[config.mk]
export PLATFORM = ihp-sg13g2
export DESIGN_NAME = uart_link
export DESIGN_NICKNAME = d
export VERILOG_FILES = /design/src/rtl/uart_pkg.sv /design/src/rtl/uart_bit_timer.sv /design/src/rtl/uart_link.sv
export SDC_FILE = /design/constraint.sdc
export NUM_CORES = 1
export LEC_CHECK = 0
export BUFFER_PORTS_ARGS = -buffer_cell sg13g2_buf_2
export CAP_MARGIN = 10
export CORE_ASPECT_RATIO = 0.8
export CORE_MARGIN = 25
export CORE_UTILIZATION = 50
export DETAILED_ROUTE_END_ITERATION = 16
export PLACE_DENSITY = 0.7
export REMOVE_ABC_BUFFERS = 1
export SLEW_MARGIN = 10
export SYNTH_ARGS = -nofsm -noshare
export SYNTH_HDL_FRONTEND = slang
export SYNTH_HIERARCHICAL = 1
export SYNTH_SLANG_ARGS = --single-unit
[constraint.sdc]
create_clock -name clk -period 2.85 [get_ports clk]
set_clock_uncertainty 0.15 [all_clocks]
set_input_delay 0.285 -clock clk [delete_from_list [all_inputs] [get_ports clk]]
set_output_delay 0.285 -clock clk [all_outputs]
set_load 0.01 [all_outputs]
[src/rtl/uart_pkg.sv]
`default_nettype none
// ============================================================================
// Module   : uart_pkg
// Purpose  : Shared constants and FSM state types for the 8N1 UART link.
// Revision : 1.0 - initial release
// ============================================================================
package uart_pkg;

    localparam int   UART_DATA_BITS       = 8;
    localparam logic UART_IDLE            = 1'b1;
    localparam int   UART_DEFAULT_CLK_DIV = 434;   // 50 MHz / 115200 baud

    typedef enum logic [1:0] {
        TX_IDLE  = 2'd0,
        TX_START = 2'd1,
        TX_DATA  = 2'd2,
        TX_STOP  = 2'd3
    } tx_state_t;

    typedef enum logic [2:0] {
        RX_IDLE      = 3'd0,
        RX_START     = 3'd1,
        RX_DATA      = 3'd2,
        RX_STOP      = 3'd3,
        RX_WAIT_HIGH = 3'd4
    } rx_state_t;

    // One spare bit keeps CLK_DIV itself representable at the top of the range.
    function automatic int uart_timer_width(input int clk_div);
        return $clog2(clk_div) + 1;
    endfunction

endpackage
`default_nettype wire

[src/rtl/uart_bit_timer.sv]
`default_nettype none
// ============================================================================
// Module   : uart_bit_timer
// Purpose  : Loadable down-counter; done pulses once when the count expires.
// Revision : 1.0 - initial release
// ============================================================================
module uart_bit_timer #(
    parameter int WIDTH = 10
) (
    input  logic             clk,
    input  logic             rst,
    input  logic             load,
    input  logic [WIDTH-1:0] load_val,
    output logic             done
);

    localparam logic [WIDTH-1:0] c_one = WIDTH'(1);

    logic [WIDTH-1:0] r_count;
    logic             r_active;

    // Loading N makes done fire N+1 cycles later; a reload wins over expiry.
    always_ff @(posedge clk) begin
        if (rst) begin
            r_count  <= '0;
            r_active <= 1'b0;
        end else if (load) begin
            r_count  <= load_val;
            r_active <= 1'b1;
        end else if (r_active) begin
            if (r_count == '0) begin
                r_active <= 1'b0;
            end else begin
                r_count <= r_count - c_one;
            end
        end
    end

    assign done = r_active && (r_count == '0);

endmodule
`default_nettype wire

[src/rtl/uart_link.sv]
`default_nettype none
// ============================================================================
// Module   : uart_link
// Purpose  : Full-duplex 8N1 UART transceiver between the RN41 and wireless.
// Revision : 1.0 - initial release
// ============================================================================
module uart_link
    import uart_pkg::*;
#(
    parameter int CLK_DIV = UART_DEFAULT_CLK_DIV
) (
    input  logic                      clk,
    input  logic                      rst,
    input  logic                      rx,
    output logic                      tx,
    input  logic                      transmit,
    input  logic [UART_DATA_BITS-1:0] tx_byte,
    output logic                      received,
    output logic [UART_DATA_BITS-1:0] rx_byte,
    output logic                      is_receiving,
    output logic                      is_transmitting,
    output logic                      recv_error
);

    localparam int c_timer_w = uart_timer_width(CLK_DIV);
    localparam int c_idx_w   = $clog2(UART_DATA_BITS);

    localparam logic [c_timer_w-1:0] c_bit_load  = c_timer_w'(CLK_DIV - 1);
    localparam logic [c_timer_w-1:0] c_half_load = c_timer_w'(CLK_DIV / 2 - 1);
    localparam logic [c_idx_w-1:0]   c_last_bit  = c_idx_w'(UART_DATA_BITS - 1);
    localparam logic [c_idx_w-1:0]   c_idx_one   = c_idx_w'(1);

    // ------------------------------------------------------------------------
    // Transmitter
    // ------------------------------------------------------------------------
    tx_state_t                 r_tx_state, w_tx_state_nxt;
    logic [UART_DATA_BITS-1:0] r_tx_shift, w_tx_shift_nxt;
    logic [c_idx_w-1:0]        r_tx_idx,   w_tx_idx_nxt;
    logic                      r_tx,       w_tx_nxt;
    logic                      w_tx_load;
    logic                      w_tx_done;

    uart_bit_timer #(.WIDTH(c_timer_w)) u_tx_timer (
        .clk      (clk),
        .rst      (rst),
        .load     (w_tx_load),
        .load_val (c_bit_load),
        .done     (w_tx_done)
    );

    always_ff @(posedge clk) begin
        if (rst) begin
            r_tx_state <= TX_IDLE;
            r_tx_shift <= '0;
            r_tx_idx   <= '0;
            r_tx       <= UART_IDLE;
        end else begin
            r_tx_state <= w_tx_state_nxt;
            r_tx_shift <= w_tx_shift_nxt;
            r_tx_idx   <= w_tx_idx_nxt;
            r_tx       <= w_tx_nxt;
        end
    end

    always_comb begin
        w_tx_state_nxt = r_tx_state;
        w_tx_shift_nxt = r_tx_shift;
        w_tx_idx_nxt   = r_tx_idx;
        w_tx_nxt       = r_tx;
        w_tx_load      = 1'b0;
        unique case (r_tx_state)
            TX_IDLE: begin
                if (transmit) begin
                    w_tx_state_nxt = TX_START;
                    w_tx_shift_nxt = tx_byte;
                    w_tx_nxt       = ~UART_IDLE;
                    w_tx_load      = 1'b1;
                end
            end
            TX_START: begin
                if (w_tx_done) begin
                    w_tx_state_nxt = TX_DATA;
                    w_tx_nxt       = r_tx_shift[0];
                    w_tx_shift_nxt = {1'b0, r_tx_shift[UART_DATA_BITS-1:1]};
                    w_tx_idx_nxt   = '0;
                    w_tx_load      = 1'b1;
                end
            end
            TX_DATA: begin
                if (w_tx_done) begin
                    w_tx_load = 1'b1;
                    if (r_tx_idx == c_last_bit) begin
                        w_tx_state_nxt = TX_STOP;
                        w_tx_nxt       = UART_IDLE;
                    end else begin
                        w_tx_nxt       = r_tx_shift[0];
                        w_tx_shift_nxt = {1'b0, r_tx_shift[UART_DATA_BITS-1:1]};
                        w_tx_idx_nxt   = r_tx_idx + c_idx_one;
                    end
                end
            end
            TX_STOP: begin
                if (w_tx_done) begin
                    w_tx_state_nxt = TX_IDLE;
                end
            end
            default: w_tx_state_nxt = TX_IDLE;
        endcase
    end

    assign tx              = r_tx;
    assign is_transmitting = (r_tx_state != TX_IDLE);

    // ------------------------------------------------------------------------
    // Receiver
    // ------------------------------------------------------------------------
    logic r_rx_meta, r_rx_s;

    always_ff @(posedge clk) begin
        if (rst) begin
            r_rx_meta <= UART_IDLE;
            r_rx_s    <= UART_IDLE;
        end else begin
            r_rx_meta <= rx;
            r_rx_s    <= r_rx_meta;
        end
    end

    rx_state_t                 r_rx_state, w_rx_state_nxt;
    logic [UART_DATA_BITS-1:0] r_rx_shift, w_rx_shift_nxt;
    logic [UART_DATA_BITS-1:0] r_rx_byte,  w_rx_byte_nxt;
    logic [c_idx_w-1:0]        r_rx_idx,   w_rx_idx_nxt;
    logic                      r_received, w_received_nxt;
    logic                      r_recv_err, w_recv_err_nxt;
    logic                      w_rx_load;
    logic [c_timer_w-1:0]      w_rx_load_val;
    logic                      w_rx_done;

    uart_bit_timer #(.WIDTH(c_timer_w)) u_rx_timer (
        .clk      (clk),
        .rst      (rst),
        .load     (w_rx_load),
        .load_val (w_rx_load_val),
        .done     (w_rx_done)
    );

    always_ff @(posedge clk) begin
        if (rst) begin
            r_rx_state <= RX_IDLE;
            r_rx_shift <= '0;
            r_rx_byte  <= '0;
            r_rx_idx   <= '0;
            r_received <= 1'b0;
            r_recv_err <= 1'b0;
        end else begin
            r_rx_state <= w_rx_state_nxt;
            r_rx_shift <= w_rx_shift_nxt;
            r_rx_byte  <= w_rx_byte_nxt;
            r_rx_idx   <= w_rx_idx_nxt;
            r_received <= w_received_nxt;
            r_recv_err <= w_recv_err_nxt;
        end
    end

    // The half-bit start delay puts every later sample near mid-bit.
    always_comb begin
        w_rx_state_nxt = r_rx_state;
        w_rx_shift_nxt = r_rx_shift;
        w_rx_byte_nxt  = r_rx_byte;
        w_rx_idx_nxt   = r_rx_idx;
        w_received_nxt = 1'b0;
        w_recv_err_nxt = 1'b0;
        w_rx_load      = 1'b0;
        w_rx_load_val  = c_bit_load;
        unique case (r_rx_state)
            RX_IDLE: begin
                if (r_rx_s != UART_IDLE) begin
                    w_rx_state_nxt = RX_START;
                    w_rx_load      = 1'b1;
                    w_rx_load_val  = c_half_load;
                end
            end
            RX_START: begin
                if (w_rx_done) begin
                    if (r_rx_s == UART_IDLE) begin
                        w_rx_state_nxt = RX_IDLE;
                    end else begin
                        w_rx_state_nxt = RX_DATA;
                        w_rx_idx_nxt   = '0;
                        w_rx_load      = 1'b1;
                    end
                end
            end
            RX_DATA: begin
                if (w_rx_done) begin
                    w_rx_shift_nxt = {r_rx_s, r_rx_shift[UART_DATA_BITS-1:1]};
                    w_rx_load      = 1'b1;
                    if (r_rx_idx == c_last_bit) begin
                        w_rx_state_nxt = RX_STOP;
                    end else begin
                        w_rx_idx_nxt = r_rx_idx + c_idx_one;
                    end
                end
            end
            RX_STOP: begin
                if (w_rx_done) begin
                    if (r_rx_s == UART_IDLE) begin
                        w_rx_byte_nxt  = r_rx_shift;
                        w_received_nxt = 1'b1;
                        w_rx_state_nxt = RX_IDLE;
                    end else begin
                        w_recv_err_nxt = 1'b1;
                        w_rx_state_nxt = RX_WAIT_HIGH;
                    end
                end
            end
            RX_WAIT_HIGH: begin
                if (r_rx_s == UART_IDLE) begin
                    w_rx_state_nxt = RX_IDLE;
                end
            end
            default: w_rx_state_nxt = RX_IDLE;
        endcase
    end

    assign received     = r_received;
    assign recv_error   = r_recv_err;
    assign rx_byte      = r_rx_byte;
    assign is_receiving = (r_rx_state != RX_IDLE);

endmodule
`default_nettype wire
==> results of run 1 <==
layer usage:
| layer | GRT usage (%) | up-vias |
|---|---|---|
| Metal1 | - | 1584 |
| Metal2 | 13.46 | 1235 |
| Metal5 | 0 | - |
| Metal3 | 8.589 | 48 |
| Metal4 | 0 | 0 |
critical path, cell delays in order, from the launching register on:
cell      delay (ns)
dfrbpq_1        0.23
or3_1           0.19
or4_1           0.23
nor4_2          0.13
nor2b_1         0.25
nand2_2         0.17
a21o_1          0.16
nand2_1         0.10
buf_1           0.15
buf_1           0.17
a21oi_1         0.06
a221oi_1        0.14
layout make-up:
cell class	instances	area, µm²	area share, %
Tie cell	77	558.8	7.633
Clock inverter	2	10.89	0.1487
Clock buffer	17	391.9	5.353
Multi-Input combinational cell	289	2811	38.39
Inverter	21	114.3	1.561
Sequential cell	62	3037	41.49
Timing Repair Buffer	45	397.4	5.428
cell families (layout without fill, tap and decap cells):
group | after synthesis | after routing | share of synthesized area, %
other cells | 4 | 77 | 0.4678
flops | 62 | 62 | 48.95
mux | 2 | 2 | 0.5848
simple gates | 198 | 198 | 29.45
compound gates | 85 | 85 | 14.33
xor+xnor | 4 | 4 | 0.9357
buf+inv | 40 | 85 | 5.293
path summary, 6_finish.rpt:
| check | startpoint | end | slack (ns) | cells after the start |
|---|---|---|---|---|
| worst min register to register | r_rx_meta$_SDFF_PP1_ | r_rx_s$_SDFF_PP1_ | 0.12 | 1 |
| worst max register to register | u_tx_timer/r_count[0]$_SDFFE_PP0P_ | u_tx_timer/r_count[4]$_SDFFE_PP0P_ | 0.59 | 11 |
| worst min-delay path | tx_byte[5] | r_tx_shift[5]$_SDFFE_PP0P_ | 0.04 | 3 |
| worst max-delay path | u_tx_timer/r_count[0]$_SDFFE_PP0P_ | u_tx_timer/r_count[4]$_SDFFE_PP0P_ | 0.59 | 11 |
cells in the final DEF (no fill, tap or decap), types with 5 or more instances in the layout:
cell | Yosys | routed
a21oi_1 | 39 | 39
nor2b_1 | 19 | 19
a221oi_1 | 18 | 18
nor3_1 | 24 | 24
buf_1 | 8 | 18
nand3_1 | 16 | 16
buf_8 | 2 | 16
nand2b_1 | 10 | 10
dfrbpq_1 | 62 | 62
nor2_1 | 21 | 21
nand2_1 | 63 | 63
tiehi | 3 | 69
o21ai_1 | 21 | 21
tielo | 1 | 8
inv_1 | 21 | 23
buf_2 | 4 | 24
and2_1 | 5 | 5
repair_timing:
item	4_1_cts	5_1_grt
hold buffers	2	1
gates resized for setup	0	0
endpoints found under the hold margin	2	1
metrics by stage:
stage / instance area [µm²] / power [mW] / util [%]
floorplan: 6521 / 1.404 / -
global placement: 6869 / 1.453 / 58.70
detailed placement: 6869 / 1.456 / 58.70
CTS: 7305 / 2.128 / 62.42
global route: 7321 / 2.201 / 62.56
finish: 7321 / 2.113 / 62.56
report_power, final:
group	total (mW)	switching, mW	internal [mW]
clock network	0.663	0.239	0.424
registers	1.27	0.0322	1.23
logic	0.184	0.102	0.0819
total	2.11	0.373	1.74
registers in the layout (all words and copies together) (netlist names), 2 cells and up:
register,flops
r_rx_idx,3
r_rx_shift,8
r_rx_state,3
r_tx_idx,3
r_tx_shift,8
r_tx_state,2
rx_byte,8
u_rx_timer/r_count,10
u_tx_timer/r_count,10
==> results.md, run 1 <==
Clock network:
- After clock tree synthesis, the clock-pin slew on the worst setup and hold paths is 0.03 ns.
- Clock latency on the worst-skew pair, taken at its later pin, is 0.33 ns.
- TritonCTS built the clock tree.
- The number of post-CTS setup repair buffers is 0.
- The number of buffers created by CTS is 17.
- The clock passes through at most 2 buffers.
- The tree is rooted in a buf_4.
- The H-tree was split into 4 levels.
- The clock sink count is 62.

Synthesis:
- The cell area that synthesis handed to floorplanning was 6205 µm².
- The number of warnings reported in the yosys synthesis log is 5.
- The share of synthesized area in the top cell type comes to 48.95%.
- The synthesized design spends more area on one cell type than any other, namely dfrbpq_1.
- A synthesized cell averages 15.71 µm².
- The unique cell type count in the Yosys netlist is 38.
- In the post-synthesis netlist, the biggest area contributors are dfrbpq_1 49%, nand2_1 7.4%, a21oi_1 5.7%.
- The most used flip-flop cell after synthesis is dfrbpq_1.
- By count the netlist is led by 63 x nand2_1, 62 x dfrbpq_1, 39 x a21oi_1, 24 x nor3_1.
- After technology mapping, the gate count stands at 395.
- Yosys instantiated no cell more often than nand2_1.
- The portion of the post-synthesis area used by sequential elements is 48.95%.
- The synthesized flop and latch total is 62.

STA:
- The tightest hold margin is 0.03933 ns.
- Setup repair after global routing left no endpoint under its margin.
- The hold violation total from the final report was 0.
- The final number of max-transition violations was 0.
- The accumulated negative setup slack is 0 ns.
- For the finished layout, the period the worst path requires is 2.262 ns.
- The period utilization is 79.36%.
- Once routing completed, OpenROAD measured the worst setup slack at 0.5882 ns.
- The normalized max-slew margin is 85.74%.
- The maximum clock frequency is 0.4421 GHz.
- The transition time of the tightest slew-check pin is 0.3576 ns.
- The count of endpoints failing setup in the final report is 0.
- The number of max-fanout violations in the final report was 1.

Final layout:
- The net count of the finished layout is 525.
- The fraction of final layout cells with drive strength greater than 1 is 11.11%.
- The count of antenna diodes in the layout is 0.
- Relative to the synthesized area, the layout overhead comes to 17.98%.
- After filler insertion, the fill cell instance count of the layout stands at 622.
- The post-layout instance count excluding filler cells is 513.

Global route:
- The first global-routing pass estimated 16.29 mm of wire.
- The combined global-route utilization of all metal layers is 5.360%.
- The total overflow left after global routing is 0.
- The initial antenna violation count is 0.
- The number of global-route vias before repair is 2895.
- Entering global routing, the biggest net connects 17 pins.

Place:
- The cell count after placement is 491.
- Timing analysis after detailed placement gives a worst setup slack of 0.5987 ns.
- Routability-driven placement finished with a final weighted congestion of 0.4907.
- The count of input and output buffers is 24.
- The detailed placement HPWL is 7.440 mm.

Floorplanning:
- In this run the standard cell core region covers 11700 µm².
- The total number of tap cells is 0.
- The total die area is 26120 µm².
- The floorplan has 25 rows.
- The die width is 174.6 µm.
- For this configuration, the core starts out at a cell density of 53.02%.
- During I/O placement, the number of pins put on the boundary was 25.
- Measured along the y axis, the die boundary spans 149.6 µm.

Critical path:
- The arrival time at the worst endpoint is 2.30 ns.
- The type of the worst setup path is flip-flop to flip-flop.
- The type of element launching the critical path is a flip-flop.
- In this run the worst path has a maximum fanout of 8.
- The worst setup path is captured at a flip-flop.
- The endpoint required time on the critical path is 2.89 ns.

Power:
- The power density normalized to cell area is 288.6 nW/µm².
- The maximum resistive drop on vdd is 2.557 mV.
- The analysis attributes to cell leakage a power of 306.0 nW.

Route:
- In the detailed route, the total length drawn on Metal4 is 265 µm.
- After the first detailed-routing iteration, the DRC count stood at 194.
- The per-cell via count in the routed design is 5.589.
- The amount of wire on Metal3 after detailed routing is 4.393 mm.
- The number of optimization iterations in the first detailed-route pass is 4.
- After detailed routing, the number of remaining DRC violations is 0.
- Wires add up to 9.756 mm.
- The uppermost metal layer occupied by signal nets is Metal4.
- The via count is 2867.
- The routed length per instance is 19.02 µm.
- The final antenna-violating net count is 0.
- The post-route Metal2 wirelength is 5.097 mm.

Outcome:
- The run finished, with violations left.
- The checks that failed: fanout limit.

Min path:
- The class of the tightest hold or removal check is input pin to flip-flop.

Job:
- The reported max-cap violation count is 0.
Power figures use the tool's default switching activity.
==> inputs of run 2 (changes only) <==
--- a/config.mk
+++ b/config.mk
@@ -11,7 +11,7 @@
 export CORE_MARGIN = 25
 export CORE_UTILIZATION = 50
 export DETAILED_ROUTE_END_ITERATION = 16
-export PLACE_DENSITY = 0.7
+export PLACE_DENSITY = 0.73
 export REMOVE_ABC_BUFFERS = 1
 export SLEW_MARGIN = 10
 export SYNTH_ARGS = -nofsm -noshare
==> constraint.sdc (replaced) <==
create_clock -name clk -period 1.9 [get_ports clk]
set_clock_uncertainty 0.15 [all_clocks]
set_input_delay 0.19 -clock clk [delete_from_list [all_inputs] [get_ports clk]]
set_output_delay 0.19 -clock clk [all_outputs]
set_load 0.01 [all_outputs]
==> run 2 against run 1 <==
The flow still finishes with violations (fanout limit). Non-clock buffer count rose by 53. Combinational power rose by 89%. Clock power rose by 51%. Core utilization rose by 4.9 points. Global-route usage rose by 0.36 points. Register-to-register slack got worse by 0.51 ns. Worst hold slack improved by 0.015 ns. Critical path depth did not move. Die area did not move. Clock-buffer cell count did not move. Wire length rose by 12%. Sequential share of layout area fell by 3.0 points. Critical endpoint is now u_rx_timer/r_count[8]$_SDFFE_PP0P_. Highest routed layer unchanged.
==> results.md, run 2 (synthesized netlist as in run 1, its figures left out) <==
Critical path:
- The endpoint required time on the critical path is 1.96 ns.
- STA classifies the critical path startpoint as a flip-flop.
- Together, buffers and inverters on the worst path number 2.
- The largest fanout on the critical path is 6.
- The most frequent cell on the critical path is or4_1.
- The cell class contributing the biggest share of worst-path delay is simple AND/OR/NAND/NOR gates.
- The arrival time at the worst endpoint is 1.88 ns.
- The maximum cell stage delay along the critical path is 0.20 ns.
- The critical path goes through or3_1, or4_1, nor4_2, nor2b_2, and2_1, o21ai_1, a21oi_2, buf_2, buf_8, or4_1, and4_1.
- The endpoint type of the worst setup path is a flip-flop.
- The worst setup path is of the flip-flop to flip-flop kind.
- The slowest stage of the critical path belongs to the cell dfrbpq_1.

Final layout:
- Of the cells placed in the final design, the portion with a size suffix greater than 1 is 15.37%.
- The repair_antennas step left the layout with diodes totalling 0.
- The filler cell count is 585.
- The largest registers in the layout are u_rx_timer/r_count: 10 flops, u_tx_timer/r_count: 10 flops.
- Leaving out fill and tap cells, the most frequent cell in the layout is tiehi.
- From synthesis to final layout, the design area changed by 27.22%.
- The library cells used most frequently in the layout, excluding fill and tap cells, are 69 x tiehi, 60 x nand2_1, 60 x dfrbpq_1.
- At the end of the flow the core is filled with cells to 67.46%.
- In the final design database the tool counted 578 nets.
- After routing the design area is 7894 µm².

Route:
- The detail route stage leaves a number of antenna-violating nets equal to 0.
- The routed length per instance is 19.22 µm.
- The per-cell via count in the routed design is 5.580.
- For this block, the via count after detailed routing is 3158.
- Before antenna repair, the detailed router went through 4 iterations.
- The iteration-0 DRC count of the detailed router is 271.
- The final routed DRC violation total is 0.
- For this block, the routed nets add up to 10.88 mm of wire.

STA:
- After layout, the worst setup slack is 0.07704 ns.
- The final number of max-transition violations came to 0.
- Setup violations remaining at the end of the flow were counted as 0.
- The accumulated negative setup slack is 0 ns.
- The period utilization is 95.95%.
- The number of max-fanout violations in the final report is 1.
- The transition time of the tightest slew-check pin is 0.2680 ns.
- The maximum clock frequency is 0.5486 GHz.
- The hold violation total from the final report is 0.
- After layout, the minimum clock period comes to 1.823 ns.
- The normalized max-slew margin is 89.31%.

Clock network:
- The root cell of the clock tree is buf_4.
- The clock-pin slew on the worst setup and hold paths is 0.03 ns.
- The clock tree from TritonCTS is done.
- The number of buffers created by CTS is 17.
- The longest clock path from root to sink contains 2 buffers.
- The H-tree level count is 4.
- The clock sink count is 62.
- The clock latency on the worst-skew pair is 0.33 ns.

Power:
- The power density normalized to cell area is 410.6 nW/µm².
- In this run the static leakage power is 280.5 nW.
- VDD sags by at most 6.355 mV.
- The total design power is 3.242 mW.

Global route:
- The wire length of the first global-routing pass is 17.60 mm.
- The initial antenna violation count is 0.
- The pin count of the biggest net entering global routing is 17.
- The overall overflow remaining after global route is 0.
- The combined global-route utilization of all metal layers is 5.718%.
- The number of global-route vias before repair was 3144.

Outcome:
- The final reports fail on fanout limit.
- The run finished, with violations left.

Floorplanning:
- The total die area is 26120 µm².
- The die width is 174.6 µm.
- The total number of tap cells is 0.
- Once the floorplan was initialized, standard cells occupied 53.02% of the core.
- The floorplan core area is 11700 µm².
- The number of standard-cell rows in the floorplan is 25.
- During I/O placement, the number of pins put on the boundary was 25.
- The die is 149.6 µm tall.

Place:
- The routability congestion estimate from global placement is 0.4729.
- The pre-CTS setup slack is -0.02638 ns.
- The count of input and output buffers is 24.
- After legalization and detailed placement, the total HPWL measured 7.601 mm.
- The placed cell area is 7083 µm².

Min path:
- The class of the tightest hold or removal check is input pin to flip-flop.

Job:
- The reported max-cap violation count is 0.
run 2: cell types whose count changed in the layout (fill, tap and decap cells not counted), sizes merged:
cell | before | now
dlygate4sd3 | 3 | 11
buf | 59 | 104
run 2: path summary, 6_finish.rpt:
| check | cells past startpoint | endpoint | startpoint | slack [ns] |
|---|---|---|---|---|
| hold reg to reg | 1 | r_rx_s$_SDFF_PP1_ | r_rx_meta$_SDFF_PP1_ | 0.14 |
| setup / recovery | 11 | u_rx_timer/r_count[8]$_SDFFE_PP0P_ | u_rx_timer/r_count[2]$_SDFFE_PP0P_ | 0.08 |
| hold / removal | 4 | r_tx_state[0]$_SDFFE_PP0P_ | transmit | 0.05 |
| setup reg to reg | 11 | u_rx_timer/r_count[8]$_SDFFE_PP0P_ | u_rx_timer/r_count[2]$_SDFFE_PP0P_ | 0.08 |
run 2: cell type report:
class	count	area [µm²]	area share, %
Clock inverter	2	10.89	0.1379
Inverter	21	116.1	1.471
Timing Repair Buffer	98	918.1	11.63
Tie cell	77	558.8	7.079
Sequential cell	62	3041	38.52
Clock buffer	17	391.9	4.964
Multi-Input combinational cell	289	2858	36.20
run 2: metrics by stage:
stage | instances | hold slack, ns
final | 566 | 0.05423
after global placement | 517 | 0.1245
after floorplan | 449 | 0.09272
after CTS | 549 | 0.01777
after global routing | 566 | 0.02079
after detailed placement | 517 | 0.1394
run 2: power breakdown:
| group | total [mW] | internal, mW | switching [mW] |
|---|---|---|---|
| clock | 1.00 | 0.636 | 0.368 |
| sequential | 1.89 | 1.85 | 0.0383 |
| combinational | 0.348 | 0.162 | 0.186 |
| total | 3.24 | 2.65 | 0.592 |
run 2: routing by layer:
metal | global-route usage [%] | wire length (µm)
Metal2 | 14.01 | 5860
Metal3 | 9.351 | 4694
Metal4 | 0.1048 | 324
Metal5 | 0 | 0
run 2: worst min-delay path: cells and delay by family:
family          cells  cell delay [ns]
compound gates      2             0.16
simple gates        1             0.08
buf+inv             1             0.07
run 2: repair_timing:
item,4_1_cts,5_1_grt
setup buffers,2,17
endpoints found under the hold margin,11,0
endpoints found under the setup margin,13,46
hold buffers,11,0
gates resized for setup,2,21
pin swaps,0,15
